## src/rtl/intc_pkg.sv

```systemverilog
// Shared definitions for the interrupt controller: register map, FSM states
// and the register data type.
package intc_pkg;

    localparam logic [2:0] ADDR_ENABLE     = 3'd0;
    localparam logic [2:0] ADDR_PENDING    = 3'd1;
    localparam logic [2:0] ADDR_TRIGGER    = 3'd2;
    localparam logic [2:0] ADDR_IN_SERVICE = 3'd3;
    localparam logic [2:0] ADDR_COMPLETE   = 3'd4;
    localparam logic [2:0] ADDR_STATUS     = 3'd5;

    typedef enum logic [1:0] {
        IDLE    = 2'd0,
        REQUEST = 2'd1,
        SERVICE = 2'd2
    } intc_state_e;

    typedef logic [31:0] reg_data_t;

endpackage

```

## src/rtl/interrupt_controller_if.sv

```systemverilog
// Register bus plus CPU request/acknowledge signals of the interrupt controller.
// Handshake: irq_o stays high with vector_o stable until the CPU pulses ack_i for
// one cycle (or the request is withdrawn); COMPLETE with the vector closes service.
interface interrupt_controller_if #(
    parameter int VECTOR_WIDTH = 3
);
    import intc_pkg::*;

    logic                    write_i;
    reg_data_t               write_data_i;
    logic [2:0]              write_address_i;
    logic                    read_i;
    logic [2:0]              read_address_i;
    reg_data_t               read_data_o;
    logic                    irq_o;
    logic [VECTOR_WIDTH-1:0] vector_o;
    logic                    ack_i;

    modport slave (
        input  write_i, write_data_i, write_address_i,
        input  read_i, read_address_i, ack_i,
        output read_data_o, irq_o, vector_o
    );

    modport master (
        output write_i, write_data_i, write_address_i,
        output read_i, read_address_i, ack_i,
        input  read_data_o, irq_o, vector_o
    );

endinterface

```

## src/rtl/intc_priority_encoder.sv

```systemverilog
// Combinational lowest-index-wins priority encoder.
module intc_priority_encoder #(
    parameter int SOURCES     = 8,
    parameter int INDEX_WIDTH = (SOURCES > 1) ? $clog2(SOURCES) : 1
) (
    input  logic [SOURCES-1:0]     req_i,
    output logic                   valid_o,
    output logic [INDEX_WIDTH-1:0] index_o
);

    // Scanning downward lets the lowest set bit overwrite any higher one.
    always_comb begin
        valid_o = |req_i;
        index_o = '0;
        for (int i = SOURCES - 1; i >= 0; i--) begin
            if (req_i[i]) begin
                index_o = INDEX_WIDTH'(i);
            end
        end
    end

endmodule

```

## src/rtl/interrupt_controller.sv

```systemverilog
// Latches peripheral interrupts, masks and prioritises them, and runs the
// request/acknowledge/complete handshake with the CPU.
module interrupt_controller
    import intc_pkg::*;
#(
    parameter int SOURCES      = 8,
    parameter int VECTOR_WIDTH = (SOURCES > 1) ? $clog2(SOURCES) : 1
) (
    input  logic                   clk_i,
    input  logic                   rst_i,
    input  logic [SOURCES-1:0]     irq_src_i,
    interrupt_controller_if.slave  bus,
    output intc_state_e            state_o
);

    logic [SOURCES-1:0]      enable_q;
    logic [SOURCES-1:0]      pending_q;
    logic [SOURCES-1:0]      pending_d;
    logic [SOURCES-1:0]      trigger_q;
    logic [SOURCES-1:0]      in_service_q;
    logic [SOURCES-1:0]      in_service_d;
    logic [SOURCES-1:0]      prev_q;

    intc_state_e             state_q;
    intc_state_e             state_d;
    logic                    irq_q;
    logic                    irq_d;
    logic [VECTOR_WIDTH-1:0] vector_q;
    logic [VECTOR_WIDTH-1:0] vector_d;

    logic [SOURCES-1:0]      eligible;
    logic [SOURCES-1:0]      rise;
    logic [SOURCES-1:0]      w1c_mask;
    logic [SOURCES-1:0]      ack_clear;
    logic [SOURCES-1:0]      vec_onehot;
    logic [SOURCES-1:0]      wdata;
    logic                    win_valid;
    logic [VECTOR_WIDTH-1:0] win_index;

    logic                    wr_enable;
    logic                    wr_pending;
    logic                    wr_trigger;
    logic                    wr_complete;
    logic                    complete_match;
    reg_data_t               rdata;
    logic                    unused_inputs;

    assign wdata          = bus.write_data_i[SOURCES-1:0];
    assign wr_enable      = bus.write_i && (bus.write_address_i == ADDR_ENABLE);
    assign wr_pending     = bus.write_i && (bus.write_address_i == ADDR_PENDING);
    assign wr_trigger     = bus.write_i && (bus.write_address_i == ADDR_TRIGGER);
    assign wr_complete    = bus.write_i && (bus.write_address_i == ADDR_COMPLETE);
    assign complete_match = wr_complete && (bus.write_data_i[VECTOR_WIDTH-1:0] == vector_q);

    // Reads have no side effects, so the strobe itself carries no information.
    assign unused_inputs = ^{bus.read_i, bus.write_data_i};

    assign eligible = pending_q & enable_q;
    assign rise     = irq_src_i & ~prev_q;
    assign w1c_mask = wr_pending ? wdata : '0;

    intc_priority_encoder #(
        .SOURCES     (SOURCES),
        .INDEX_WIDTH (VECTOR_WIDTH)
    ) u_prio (
        .req_i   (eligible),
        .valid_o (win_valid),
        .index_o (win_index)
    );

    always_comb begin
        vec_onehot           = '0;
        vec_onehot[vector_q] = 1'b1;
    end

    // Next-state and handshake outputs.
    always_comb begin
        state_d      = state_q;
        irq_d        = irq_q;
        vector_d     = vector_q;
        in_service_d = in_service_q;
        ack_clear    = '0;
        case (state_q)
            IDLE: begin
                if (win_valid) begin
                    vector_d = win_index;
                    irq_d    = 1'b1;
                    state_d  = REQUEST;
                end
            end
            REQUEST: begin
                if (bus.ack_i) begin
                    ack_clear    = vec_onehot & trigger_q;
                    in_service_d = vec_onehot;
                    irq_d        = 1'b0;
                    state_d      = SERVICE;
                end else if (!(|(vec_onehot & enable_q & pending_q))) begin
                    irq_d   = 1'b0;
                    state_d = IDLE;
                end
            end
            SERVICE: begin
                irq_d = 1'b0;
                if (complete_match) begin
                    in_service_d = '0;
                    state_d      = IDLE;
                end
            end
            default: begin
                irq_d   = 1'b0;
                state_d = IDLE;
            end
        endcase
    end

    // Edge bits: a new rising edge beats any clear in the same cycle.
    // Level bits simply follow the input and ignore clears.
    assign pending_d = (trigger_q & ((pending_q & ~(w1c_mask | ack_clear)) | rise))
                     | (~trigger_q & irq_src_i);

    always_ff @(posedge clk_i or posedge rst_i) begin
        if (rst_i) begin
            state_q      <= IDLE;
            irq_q        <= 1'b0;
            vector_q     <= '0;
            in_service_q <= '0;
        end else begin
            state_q      <= state_d;
            irq_q        <= irq_d;
            vector_q     <= vector_d;
            in_service_q <= in_service_d;
        end
    end

    always_ff @(posedge clk_i or posedge rst_i) begin
        if (rst_i) begin
            enable_q  <= '0;
            trigger_q <= '0;
            pending_q <= '0;
            prev_q    <= '0;
        end else begin
            prev_q    <= irq_src_i;
            pending_q <= pending_d;
            if (wr_enable) begin
                enable_q <= wdata;
            end
            if (wr_trigger) begin
                trigger_q <= wdata;
            end
        end
    end

    always_comb begin
        rdata = '0;
        case (bus.read_address_i)
            ADDR_ENABLE:     rdata[SOURCES-1:0]    = enable_q;
            ADDR_PENDING:    rdata[SOURCES-1:0]    = pending_q;
            ADDR_TRIGGER:    rdata[SOURCES-1:0]    = trigger_q;
            ADDR_IN_SERVICE: rdata[SOURCES-1:0]    = in_service_q;
            ADDR_STATUS:     rdata[VECTOR_WIDTH:0] = {vector_q, irq_q};
            default:         rdata = '0;
        endcase
    end

    assign bus.read_data_o = rdata;
    assign bus.irq_o       = irq_q;
    assign bus.vector_o    = vector_q;
    assign state_o         = state_q;

    a_in_service_onehot0: assert property (@(posedge clk_i) disable iff (rst_i)
        $onehot0(in_service_q));
    a_irq_only_in_request: assert property (@(posedge clk_i) disable iff (rst_i)
        irq_q == (state_q == REQUEST));

endmodule

```

## src/flat_wrapper.sv

```systemverilog
// flat-port wrapper written by rule: the top's interface ports become plain ports
module interrupt_controller_flat import intc_pkg::*;
#(
    parameter int SOURCES      = 8,
    parameter int VECTOR_WIDTH = (SOURCES > 1) ? $clog2(SOURCES) : 1
)
  (clk_i, rst_i, irq_src_i, state_o, bus_write_i, bus_write_data_i, bus_write_address_i, bus_read_i, bus_read_address_i, bus_ack_i, bus_read_data_o, bus_irq_o, bus_vector_o);
  interrupt_controller_if #(.VECTOR_WIDTH(VECTOR_WIDTH)) bus_i ();
  input  logic clk_i;
  input  logic rst_i;
  input  logic [SOURCES-1:0] irq_src_i;
  output intc_state_e state_o;
  input wire logic [$bits(bus_i.write_i)-1:0] bus_write_i;
  input wire logic [$bits(bus_i.write_data_i)-1:0] bus_write_data_i;
  input wire logic [$bits(bus_i.write_address_i)-1:0] bus_write_address_i;
  input wire logic [$bits(bus_i.read_i)-1:0] bus_read_i;
  input wire logic [$bits(bus_i.read_address_i)-1:0] bus_read_address_i;
  input wire logic [$bits(bus_i.ack_i)-1:0] bus_ack_i;
  output wire logic [$bits(bus_i.read_data_o)-1:0] bus_read_data_o;
  output wire logic [$bits(bus_i.irq_o)-1:0] bus_irq_o;
  output wire logic [$bits(bus_i.vector_o)-1:0] bus_vector_o;
  assign bus_i.write_i = bus_write_i;
  assign bus_i.write_data_i = bus_write_data_i;
  assign bus_i.write_address_i = bus_write_address_i;
  assign bus_i.read_i = bus_read_i;
  assign bus_i.read_address_i = bus_read_address_i;
  assign bus_i.ack_i = bus_ack_i;
  assign bus_read_data_o = bus_i.read_data_o;
  assign bus_irq_o = bus_i.irq_o;
  assign bus_vector_o = bus_i.vector_o;
  interrupt_controller #(.SOURCES(SOURCES), .VECTOR_WIDTH(VECTOR_WIDTH)) u_core (.clk_i(clk_i), .rst_i(rst_i), .irq_src_i(irq_src_i), .bus(bus_i), .state_o(state_o));
endmodule
```

## config.mk

```make
export PLATFORM = ihp-sg13g2
export DESIGN_NAME = interrupt_controller_flat
export DESIGN_NICKNAME = d
export VERILOG_FILES = /design/src/rtl/intc_pkg.sv /design/src/rtl/interrupt_controller_if.sv /design/src/rtl/intc_priority_encoder.sv /design/src/rtl/interrupt_controller.sv /design/src/flat_wrapper.sv
export SDC_FILE = /design/constraint.sdc
export NUM_CORES = 1
export LEC_CHECK = 0
export ABC_AREA = 1
export BUFFER_PORTS_ARGS = -buffer_cell sg13g2_buf_2
export CAP_MARGIN = 25
export CELL_PAD_IN_SITES_DETAIL_PLACEMENT = 1
export CELL_PAD_IN_SITES_GLOBAL_PLACEMENT = 2
export CORE_MARGIN = 17
export CORE_UTILIZATION = 31
export DETAILED_ROUTE_END_ITERATION = 6
export PLACE_DENSITY = 0.89
export SYNTH_ARGS = -nofsm -noshare
export SYNTH_HDL_FRONTEND = slang
export SYNTH_SLANG_ARGS = --single-unit
export TNS_END_PERCENT = 30
```

## constraint.sdc

```tcl
create_clock -name clk_i -period 1.8 [get_ports clk_i]
set_input_delay 0.36 -clock clk_i [delete_from_list [all_inputs] [get_ports clk_i]]
set_output_delay 0.36 -clock clk_i [all_outputs]
set_load 0.02 [all_outputs]
```

## ihp-sg13g2_excerpts/config.mk

```make
# Excerpt of ihp-sg13g2/config.mk
# The design's config.mk overrides what is set with ?=.
export DONT_USE_CELLS += \
sg13g2_lgcp_1 \
sg13g2_sighold \
sg13g2_slgcp_1 \
sg13g2_dfrbp_2
export IO_PLACER_V ?= Metal2
export IO_PLACER_H ?= Metal3
export MIN_ROUTING_LAYER    ?= Metal2
export MAX_ROUTING_LAYER    ?= Metal5
```

## ihp-sg13g2_excerpts/tech.lef

```lef
# Excerpt of ihp-sg13g2/lef/sg13g2_tech.lef
LAYER Metal2
  TYPE ROUTING ;
  DIRECTION VERTICAL ;
  PITCH 0.48 ;
  WIDTH 0.20 ;
END Metal2
LAYER Metal3
  TYPE ROUTING ;
  DIRECTION HORIZONTAL ;
  PITCH 0.42 ;
  WIDTH 0.20 ;
END Metal3
LAYER Metal4
  TYPE ROUTING ;
  DIRECTION VERTICAL ;
  PITCH 0.48 ;
  WIDTH 0.20 ;
END Metal4
LAYER Metal5
  TYPE ROUTING ;
  DIRECTION HORIZONTAL ;
  PITCH 0.42 ;
  WIDTH 0.20 ;
END Metal5
# Excerpt of ihp-sg13g2/lef/sg13g2_stdcell.lef
SITE CoreSite
  CLASS CORE ;
  SIZE 0.48 BY 3.78 ;
END CoreSite
```

## ihp-sg13g2_excerpts/setRC.tcl

```tcl
# Excerpt of ihp-sg13g2/setRC.tcl
# Resistance in kohm and capacitance in pF, per um of wire. Final timing uses extracted values instead.
set_layer_rc -layer Metal2 -resistance 2.53519E-03 -capacitance 1.69121E-04
set_layer_rc -layer Metal3 -resistance 1.54329E-03 -capacitance 1.82832E-04
set_layer_rc -layer Metal4 -resistance 6.31424E-04 -capacitance 1.66454E-04
set_layer_rc -layer Metal5 -resistance 6.84051E-04 -capacitance 8.57431E-05
set_wire_rc -signal -resistance 2.07259E-03 -capacitance 1.73072E-04
set_wire_rc -clock -resistance 2.48603E-03 -capacitance 1.44812E-04
```

## ihp-sg13g2_excerpts/cells.lib

```liberty
/* Parts of the Liberty data used for synthesis and timing (excerpt, values as in the source).
   Cells: for some kinds of gate, the type with the most total area after synthesis of run 1. It
   also covers part of the worst setup path after layout of run 1. Delay tables are given for some
   arcs of that path. Further tables are examples, with their first few index points only.
   Everything else is left out. */
/* ihp-sg13g2/lib/sg13g2_stdcell_typ_1p20V_25C.lib */
library (sg13g2_stdcell_typ_1p20V_25C) {
  delay_model : table_lookup;
  capacitive_load_unit (1,pf);
  leakage_power_unit : "1pW";
  time_unit : "1ns";
  voltage_unit : "1V";
  nom_temperature : 25;
  nom_voltage : 1.2;
  operating_conditions (sg13g2_stdcell_typ_1p20V_25C) {
    process : 1;
    temperature : 25;
    voltage : 1.2;
  }
  power_lut_template (POWER_7x7ds1) {
    variable_1 : input_transition_time;
    variable_2 : total_output_net_capacitance;
  }
  lu_table_template (TIMING_DELAY_7x7ds1) {
    variable_1 : input_net_transition;
    variable_2 : total_output_net_capacitance;
  }
  power_lut_template (passive_POWER_7x1ds1) {
    variable_1 : input_transition_time;
  }
  cell (sg13g2_buf_1) {
    area : 7.2576;
    cell_leakage_power : 110.317;
    pin (X) {
      direction : "output";
      function : "A";
    }
    pin (A) {
      direction : "input";
      capacitance : 0.00226339;
    }
  }
  cell (sg13g2_dfrbpq_1) {
    area : 48.9888;
    cell_leakage_power : 510.516;
    pin (Q) {
      direction : "output";
      function : "IQ";
    }
    pin (CLK) {
      direction : "input";
      capacitance : 0.00276968;
      internal_power () {
        rise_power (passive_POWER_7x1ds1) {
          index_1 ("0.0186, 0.0966");
          values ( \
            "0.0110468, 0.0106605" \
          );
        }
      }
    }
    pin (D) {
      direction : "input";
      capacitance : 0.00141962;
    }
    pin (RESET_B) {
      direction : "input";
      capacitance : 0.00508666;
    }
    ff (IQ,IQN) {
      clear : "RESET_B'";
      clocked_on : "CLK";
      next_state : "D";
    }
  }
  cell (sg13g2_nand2_1) {
    area : 7.2576;
    cell_leakage_power : 81.2456;
    pin (Y) {
      direction : "output";
      function : "!(A*B)";
      internal_power () {
        related_pin : "B";
        rise_power (POWER_7x7ds1) {
          index_1 ("0.0186, 0.0966, 0.174");
          index_2 ("0.001, 0.0234, 0.039");
          values ( \
            "0.00191815, 0.00206323, 0.00203896", \
            "0.00176814, 0.00192937, 0.00193448", \
            "0.00188254, 0.00186873, 0.00190522" \
          );
        }
      }
    }
    pin (A) {
      direction : "input";
      capacitance : 0.00288593;
    }
    pin (B) {
      direction : "input";
      capacitance : 0.00297812;
    }
  }
  cell (sg13g2_nand3_1) {
    area : 9.072;
    pin (Y) {
      direction : "output";
      function : "!(A*B*C)";
      timing () {
        related_pin : "A";
        timing_sense : negative_unate;
        timing_type : combinational;
        cell_rise (TIMING_DELAY_7x7ds1) {
          index_1 ("0.0186, 0.0966, 0.174, 0.3294, 0.6408, 1.263, 2.5074");
          index_2 ("0.001, 0.0234, 0.039, 0.0648, 0.108, 0.18, 0.3");
          values ( \
            "0.0256186, 0.0893872, 0.132626, 0.204086, 0.323584, 0.523091, 0.854981", \
            "0.0492942, 0.132368, 0.176997, 0.248766, 0.368561, 0.568178, 0.900278", \
            "0.0610425, 0.166523, 0.216295, 0.290763, 0.410918, 0.610094, 0.942383", \
            "0.0764684, 0.219743, 0.282208, 0.3685, 0.496372, 0.6983, 1.03041", \
            "0.093772, 0.296743, 0.380926, 0.493789, 0.64748, 0.868578, 1.20932", \
            "0.109851, 0.394886, 0.516224, 0.669968, 0.874703, 1.14801, 1.53438", \
            "0.116703, 0.512206, 0.685813, 0.909425, 1.19502, 1.56868, 2.06045" \
          );
        }
      }
    }
    pin (A) {
      direction : "input";
      capacitance : 0.00287977;
    }
    pin (B) {
      direction : "input";
      capacitance : 0.00300949;
    }
    pin (C) {
      direction : "input";
      capacitance : 0.00297917;
    }
  }
  cell (sg13g2_nor3_2) {
    area : 16.3296;
    pin (Y) {
      direction : "output";
      function : "!(A+B+C)";
      timing () {
        related_pin : "B";
        timing_sense : negative_unate;
        timing_type : combinational;
        cell_rise (TIMING_DELAY_7x7ds1) {
          index_1 ("0.0186, 0.0966, 0.174, 0.3294, 0.6408, 1.263, 2.5074");
          index_2 ("0.001, 0.0468, 0.078, 0.1296, 0.216, 0.36, 0.6");
          values ( \
            "0.0646975, 0.269395, 0.406645, 0.633352, 1.01275, 1.64505, 2.69874", \
            "0.0892436, 0.298488, 0.43628, 0.663492, 1.04352, 1.67575, 2.72967", \
            "0.103805, 0.324675, 0.46273, 0.689967, 1.07028, 1.70316, 2.75697", \
            "0.121817, 0.374676, 0.516109, 0.744561, 1.12484, 1.75806, 2.81241", \
            "0.144463, 0.459076, 0.61494, 0.853322, 1.23753, 1.87139, 2.92623", \
            "0.178861, 0.584793, 0.771326, 1.04058, 1.44919, 2.09473, 3.1501", \
            "0.233236, 0.762208, 1.00207, 1.33103, 1.8054, 2.50736, 3.5984" \
          );
        }
      }
    }
    pin (A) {
      direction : "input";
      capacitance : 0.00575969;
    }
    pin (B) {
      direction : "input";
      capacitance : 0.0057518;
    }
    pin (C) {
      direction : "input";
      capacitance : 0.00557185;
    }
  }
  cell (sg13g2_o21ai_1) {
    area : 9.072;
    cell_leakage_power : 126.64;
    pin (Y) {
      direction : "output";
      function : "!((A1+A2)*B1)";
    }
    pin (A1) {
      direction : "input";
      capacitance : 0.00337155;
    }
    pin (A2) {
      direction : "input";
      capacitance : 0.0033406;
    }
    pin (B1) {
      direction : "input";
      capacitance : 0.00320963;
    }
  }
}
```

======== Use of the excerpt's cells after synthesis of run 1 ========
cells by type
  cell type                      number  area (um^2)
  dfrbpq_1                       46      2,253.5
  nand2_1                        83      602.4
  nand3_1                        28      254.0
  o21ai_1                        27      244.9
  buf_1                          26      188.7
  nor3_2                         4       65.3
  types not in the excerpt (21)  106     944.8
  all cells                      320     4,553.7

======== Cell delays on the worst setup path of the routed design of run 1 ========
Loads are pin plus wire capacitance. Wire resistance can move a delay away from a plain table lookup.
launch
  kind .................................... in2out
  arrival at the input port ............... 0.3600 ns
arc by arc
  cell type  pins   transitions  input wire delay (ns)  slew at the input (ns)  output load (pF)  arc delay (ns)
  buf_2      A->X   fall->fall   0.0000                 0.0001                  0.0330            0.0949
  nor3_2     B->Y   fall->rise   0.0003                 0.0621                  0.0578            0.3332
  a22oi_1    A1->Y  rise->fall   0.0012                 0.3830                  0.0046            0.1580
  nand3_1    A->Y   fall->rise   0.0000                 0.1112                  0.0094            0.0842
  buf_2      A->X   rise->rise   0.0002                 0.0663                  0.0223            0.1118
at the end point
  data arrival time ....................... 1.1441 ns
  required time ........................... 1.4400 ns
  setup slack ............................. 0.2959 ns

==> results.md, run 1 <==
* Root Driver: buf_4
* Antenna violations before repair at 0
* Placed cell areas at just under 5000 µm²
* Worst vdd ir at roughly 0.0077 V
* Die height at around 160 µm
* Chip Width at between 150 and 200 µm
* Crit start category: input port
* CTS tree: done
* Net count, final at 430
* Share of the synthesized area in the top cell type at just under 50%
* Final Cycle Share at 83.6%
* Hold Crit Start: irq_src_i[1]
* Simple-gate area share of the yosys netlist at 30.4%
* Critical path arrival at about 1.1 ns
* Number of global-route vias before repair at 2317
* Sinks on Clock Net at 46
* Metal4 wire len at 44 µm
* CTS Hold Bufs at 0
* WHS at ~0.22 ns
* YS warnings at 1
* Register-to-register setup slack at between 0.6 and 0.7 ns
* Number of diodes at 0
* Metal3 WL at ~4800 µm
* DP Wirelength at 7950 µm
* Leak at about 550 nW
* Worst Path Required at between 1 and 1.5 ns
* Initial Util at 32.3%
* Total number of vias at 2160
* Final min period at 1.50 ns
* Max-cap violations at 0
* Die area at between 20000 and 25000 µm²
* Area contributors post-synth: dfrbpq_1, nand2_1, nand3_1, o21ai_1, buf_1
* Hold path depth at 1
* Post-Place Cells at between 300 and 400
* Setup TNS Final at 0 ns
* GPL Wtd Cong at between 0.4 and 0.5
* H-Tree Depth at 3
* Crit path from: bus_read_address_i[2]
* Final instance count without filler cells at 379
* Post-CTS setup buffers at 0
* Worst R2R End: u_core.bus.irq_o$_DFFE_PP0P_
* WL Metal2 at around 5100 µm
* Hold-critical path endpoint: u_core.prev_q[1]$_DFF_PP0_
* Worst slew pin tran at about 0.38 ns
* PostCTS Resize Cnt at 0
* Slew headroom at 84.7%
* Port Buffers at 39
* Internal at roughly 2.1 mW
* Area growth, synth to finish at 11.4%
* Reg-to-Reg Start: u_core.bus.vector_o[2]$_DFFE_PP0P_
* Total global routing overflow at 0
* Clk slew on worst S/H paths at ~0.050 ns
* Final worst setup slack at ~0.30 ns
* Gr usage total at approximately 5.7%
* Largest net degree at the start of global routing at 9
* IO Count at 89
* Power share of the combinational group at between 20% and 30%
* First-pass GRT wire length at about 15000 µm
* CP Max Fanout at 8
* Final setup violation count at 0
* Mapped Area at between 4000 and 5000 µm²
* R2r worst-path depth at 11
* Final hold viol count at 0
* Fillers at 1069
* DRC Markers at 0
* Unrepaired setup endpoints after global routing: no
* Worst slack at placement at about 0.30 ns
* Sequential area share after synthesis at roughly 49%
* Dominant cell type by area after synthesis: dfrbpq_1
* Psw at between 0.7 and 0.8 mW
* Synth cell types at 27
* Well Taps at 0
* Share of layout cells above drive strength 1 at 19.3%
* Gate Count Post-Synth at 320
* Multiplexer area fraction after synthesis at 0%
* Sw Share at about a quarter
* Main combinational cell family by area after synthesis: simple AND/OR/NAND/NOR gates
* Via density at roughly 5.7
* Routed len/inst at between 20 and 30 µm
* First-pass iteration count of the detailed router at 4
* Seq cells post-synth at 46
* Flop pwr share at ~63%
* Antenna violation net count after detailed routing at 0
* Max-fanout violation count at 0
* Drt initial violations at 100
* Clock Power Share at 14.7%
* Compound-Gate Fraction of Synth Area at 9.55%
* Clock buffers created by TritonCTS at 9
* CORE AREA at 14100 µm²
* Clock Skew at about 0.0064 ns
* Design area at 5070 µm²
* Worst skew pair latency at between 0.2 and 0.25 ns
* Final WL at between 9000 and 10000 µm
* Fmax at around 660 MHz
* Worst hold path class: in -> reg
* Setup CP Type: in -> out
* Std cell rows at 31
* Status: complete, no violations
* Avg Inst Size Synth at about 14 µm²
* Xor and xnor fraction of the mapped netlist area at less than 1%
* Bufs on Longest Clock Path at 2
* Crit end category: output port
* Pwr Density at roughly 560 nW/µm²
* Slew Limit Fails at 0
[critical path, stage by stage]
cell and delay (ns):
buf_2 0.09, nor3_2 0.33, a22oi_1 0.16, nand3_1 0.08, buf_2 0.11
[power by group through the flow]
stage | logic [mW] | registers [mW] | clock network [mW]
after floorplan | 0.434 | 1.81 | 0
after CTS | 0.636 | 1.79 | 0.428
after detailed placement | 0.633 | 1.80 | 0
after global routing | 0.710 | 1.81 | 0.466
after global placement | 0.619 | 1.80 | 0
final | 0.626 | 1.79 | 0.415
[layout make-up]
class                      count  area (µm²)  area share (%)
clock buffer                   9         131            2.57
clock inverter                 2        10.9           0.215
inverter                      30         169            3.32
multi-input combinational    211        1850            36.4
sequential                    46        2250            44.4
tie                           24         174            3.43
timing repair buffer          57         490            9.65
[metal layers]
| layer | track usage, % | vias up | part of all wire, % |
|---|---|---|---|
| Metal5 | 0 | - | 0 |
| Metal4 | 0 | 0 | 0.44 |
| Metal3 | 9.92 | 12 | 48 |
| Metal2 | 13.2 | 1000 | 52 |
| Metal1 | - | 1148 | - |
[how the worst max path moves through the flow]
stage,endpoint,slack (ns)
2_1_floorplan,u_core.bus.irq_o$_DFFE_PP0P_,0.43
3_3_place_gp,bus_read_data_o[0],0.33
3_5_place_dp,bus_read_data_o[3],0.30
4_1_cts,bus_read_data_o[0],0.31
5_1_grt,bus_read_data_o[2],0.24
6_report,bus_read_data_o[3],0.30
[layout by cell type (no fill, tap or decap), types with 9 or more instances in the layout]
cell	Yosys	routed
a22oi_1	13	13
buf_1	26	15
buf_2	3	42
buf_4	1	9
dfrbpq_1	46	46
inv_1	27	29
nand2_1	83	83
nand2_2	12	12
nand3_1	28	28
nor2_1	21	21
o21ai_1	27	27
tielo	1	24
[sequential cells by signal, summed over array words and instances (netlist names)]
signal / cells
u_core.enable_q: 8
u_core.in_service_q: 8
u_core.pending_q: 8
u_core.prev_q: 8
u_core.trigger_q: 8
u_core.bus.vector_o: 3
u_core.state_o: 2
u_core.bus.irq_o: 1
[cell families after synthesis]
logic type,after synthesis
and+or+nand+nor,164
DFF,46
AOI/OAI and AO/OA,45
other,1
xor gates and xnor gates,2
buffers and inverters,62
[synth_stat cells (all sizes together)]
master  instances
a21oi           4
a22oi          13
o21ai          27
and3            1
nand2          95
dfrbpq         46
nand2b          4
buf            32
nand4           1
nor3            6
nor2           23
nor2b           1
tielo           1
a21o            1
nor4            3
nand3          28
xor2            2
nand3b          2
inv            30
[stage by stage]
step | power, mW | utilization [%]
after floorplan | 2.25 | -
after global placement | 2.42 | 34.9
after detailed placement | 2.44 | 34.9
after CTS | 2.85 | 35.9
after global routing | 2.98 | 35.9
final | 2.83 | 35.9
No activity file was read; power rests on OpenSTA's default activity.
==> run 2, diff against run 1 <==
--- a/config.mk
+++ b/config.mk
@@ -5,15 +5,15 @@
 export SDC_FILE = /design/constraint.sdc
 export NUM_CORES = 1
 export LEC_CHECK = 0
-export ABC_AREA = 1
+export ABC_AREA = 0
 export BUFFER_PORTS_ARGS = -buffer_cell sg13g2_buf_2
 export CAP_MARGIN = 25
 export CELL_PAD_IN_SITES_DETAIL_PLACEMENT = 1
 export CELL_PAD_IN_SITES_GLOBAL_PLACEMENT = 2
 export CORE_MARGIN = 17
-export CORE_UTILIZATION = 31
+export CORE_UTILIZATION = 33
 export DETAILED_ROUTE_END_ITERATION = 6
-export PLACE_DENSITY = 0.89
+export PLACE_DENSITY = 0.9
 export SYNTH_ARGS = -nofsm -noshare
 export SYNTH_HDL_FRONTEND = slang
 export SYNTH_SLANG_ARGS = --single-unit
==> constraint.sdc (replaced) <==
create_clock -name clk_i -period 1.4 [get_ports clk_i]
set_input_delay 0.28 -clock clk_i [delete_from_list [all_inputs] [get_ports clk_i]]
set_output_delay 0.28 -clock clk_i [all_outputs]
set_load 0.02 [all_outputs]
==> run 2 against run 1 <==
  * Setup slack got worse by 0.20 ns
  * Register-to-register slack got worse by 0.32 ns
  * Sequential share of layout area about the same
  * Power up 38%
  * First-iteration DRC count shrank 8.0%
  * Sequential cell count stayed put
  * Wire length fell by 4.9%
  * Clock-buffer cell count unchanged
  * Critical endpoint is now bus_read_data_o[1]
==> results.md, run 2 <==
* Status: complete, no violations
* Clk slew on worst S/H paths at 0.05 ns (about the same)
* Final setup violation count at 0 (unchanged)
* Antenna violations before repair at 0 (unchanged)
* YS warnings at 1 (unchanged)
* Total global routing overflow at 0 (unchanged)
* Share of layout cells above drive strength 1 at 21.6% (+2.3 points)
* Leak at 496 nW (-9.1%)
* Final WL at 9490 µm (-4.9%)
* Uppermost layer routed: Metal4
* IO Count at 89 (unchanged)
* Register-to-register setup slack at 0.33 ns (-0.32 ns)
* Worst Path Required at 1.12 ns (-0.32 ns)
* CTS tree: done
* Setup TNS Final at 0 ns (unchanged)
* Multi-input gate area at 1890 µm² (+2.5%)
* First-pass iteration count of the detailed router at 4 (unchanged)
* WHS at 0.134 ns (-0.0818 ns)
* Slowest stage delay, CP at 0.25 ns (-0.08 ns)
* Sinks on Clock Net at 46 (unchanged)
* Pwr Density at 771 nW/µm² (+38%)
* Seq cells post-synth at 46 (unchanged)
* DP Wirelength at 7510 µm (-5.5%)
* Slew headroom at 90.0% (+5.3 points)
* Crit end category: output port
* WL Metal2 at 5180 µm (+0.70%)
* Slew Limit Fails at 0 (unchanged)
* Routed len/inst at 29.6 µm (+13%)
* Cell with the most instances after synthesis: dfrbpq_1
* Avg Inst Size Synth at 17.4 µm² (+22%)
* Mapped Area at 4460 µm² (-2.1%)
* Area contributors post-synth: dfrbpq_1, mux2_1, nand2_1, buf_1, mux4_1
* Clock Skew at 0.00531 ns (-0.00107 ns)
* Clock buffers created by TritonCTS at 9 (unchanged)
* Crit start category: flip-flop
* Placed cell areas at 4930 µm² (unchanged)
* Via density at 5.95 (+4.3%)
* Worst slew pin tran at 0.250 ns (-0.133 ns)
* Initial Util at 34.0% (+1.7 points)
* Sequential area share after synthesis at 50.6% (+1.1 points)
* Setup CP Type: reg -> out
* FF/Latch Area at 2260 µm² (about the same)
* Well Taps at 0 (unchanged)
* Final min period at 1.30 ns
* Top FF cell, synth: dfrbpq_1
* Max-fanout violation count at 0 (unchanged)
* Bufs on Longest Clock Path at 2 (unchanged)
* Dominant cell type by area after synthesis: dfrbpq_1
* Commonest non-fill, non-tap cell in the layout: buf_2
* Share of the synthesized area in the top cell type at 50.6% (+1.1 points)
* Area growth, synth to finish at 13.9%
* Worst hold path class: in -> reg
* Final Cycle Share at between 90% and 100%
* Die height at 150 µm (-3.2%)
* Metal4 wire len at 54 µm (+23%)
* Fillers at 938 (-12%)
* Most frequent cells in the layout: buf_2, dfrbpq_1, nand2_1
* Worst skew pair latency at 0.23 ns (about the same)
* Synth cell types at 31 (+15%)
* Largest net degree at the start of global routing at 9 (unchanged)
* Utilization after layout at 38.7% (+2.8 points)
* Total number of vias at 1903 (-12%)
* First-pass GRT wire length at 14400 µm (-5.1%)
* Antenna violation net count after detailed routing at 0 (unchanged)
* CORE AREA at 13100 µm² (-7.1%)
* Final hold viol count at 0 (unchanged)
* Post-CTS setup buffers at 0 (unchanged)
* Worst vdd ir at 0.0132 V (+72%)
* Worst-path cell chain: buf_1, nand2_1, o21ai_1, a22oi_1, inv_1, buf_2
* CP Max Fanout at 7 (-1)
* GPL Wtd Cong at 0.489 (-1.6%)
* Unrepaired setup endpoints after global routing: no
* Worst slack at placement at 0.103 ns (-0.200 ns)
* Critical path arrival at 1.02 ns (-0.12 ns)
* Die area at 22600 µm² (-6.3%)
* Number of global-route vias before repair at 2104 (-9.2%)
* Std cell rows at 30 (-3.2%)
* Gr usage total at 5.86% (+0.17 points)
* Chip Width at 150 µm (-3.2%)
* Drt initial violations at 92 (-8.0%)
* Commonest cells in the netlist: dfrbpq_1, nand2_1, buf_1
* Gate Count Post-Synth at 256 (-20%)
* CTS Hold Bufs at 0 (unchanged)
* Net count, final at 371 (-14%)
* Design area at 5080 µm² (about the same)
* Number of diodes at 0 (unchanged)
* H-Tree Depth at 3 (unchanged)
* Final worst setup slack at 0.0984 ns (-0.198 ns)
* Root Driver: buf_4
* DRC Markers at 0 (unchanged)
* Fmax at ~770 MHz
* Max-cap violations at 0 (unchanged)
* Slowest cell on the critical path: dfrbpq_2
* Port Buffers at 39 (unchanged)
* Metal3 WL at 4260 µm (-11%)
==> run 2: changes by cell type after synthesis, moves of 8 or more <==
| cell | previous run | this run |
|---|---|---|
| nand3_1 | 28 | 9 |
| inv_1 | 27 | 9 |
| nand2_2 | 12 | 0 |
| and2_1 | 0 | 12 |
| nand2_1 | 83 | 40 |
| nor2b_1 | 1 | 12 |
| mux2_1 | 0 | 22 |
| o21ai_1 | 27 | 16 |
| nor2_1 | 21 | 6 |
| a21o_1 | 1 | 9 |
==> run 2: logic make-up after synthesis <==
family                 share of synthesized area (%)
buffers and inverters                           6.84
multiplexers                                    12.4
AO/OA/AOI/OAI                                   10.9
XOR/XNOR                                       0.977
AND/OR/NAND/NOR                                 18.2
other                                          0.163
flip-flops                                      50.6
==> run 2: metal layers <==
layer   up-vias  global-route usage (%)
Metal1     1009                       -
Metal2      881                    14.6
Metal3       13                    9.44
Metal4        0                       0
Metal5        -                       0
==> run 2: what timing repair did <==
item,4_1_cts,5_1_grt
endpoints found under the setup margin,0,1
resized for setup,0,1
endpoints found under the hold margin,0,0
==> run 2: power breakdown <==
part	internal [mW]	total (mW)	switching (mW)
combinational	0.459	0.973	0.514
sequential	2.21	2.42	0.213
clock	0.240	0.524	0.283
total	2.91	3.92	1.01
==> run 2: worst paths after layout <==
check,startpoint,end,cells after the start
worst min register to register,u_core.in_service_q[2]$_DFFE_PP0P_,u_core.in_service_q[2]$_DFFE_PP0P_,1
worst max-delay path,u_core.bus.vector_o[0]$_DFFE_PP0P_,bus_read_data_o[1],6
worst min-delay path,irq_src_i[5],u_core.prev_q[5]$_DFF_PP0_,1
worst max register to register,u_core.state_o[0]$_DFFE_PP0P_,u_core.pending_q[4]$_DFF_PP0_,5
max in group asynchronous,rst_i,u_core.pending_q[1]$_DFF_PP0_,4
min in group asynchronous,rst_i,u_core.prev_q[6]$_DFF_PP0_,3
==> run 2: layout make-up <==
type,count,area share (%)
Tie cell,24,3.43
Multi-Input combinational cell,168,37.3
Clock inverter,2,0.214
Timing Repair Buffer,59,10.5
Inverter,12,1.54
Clock buffer,9,2.57
Sequential cell,46,44.4
==> run 2: worst max-delay path, delay by kind of cell (launching register included) <==
kind | cells | cell delay [ns]
flops | 1 | 0.25
compound gates | 2 | 0.16
buf+inv | 3 | 0.30
simple gates | 1 | 0.09
==> run 2: stage by stage <==
step	cells	total power, mW
6_report	320	3.92
5_1_grt	320	4.12
4_1_cts	320	3.94
3_5_place_dp	309	3.41
3_3_place_gp	309	3.38
2_1_floorplan	279	3.07
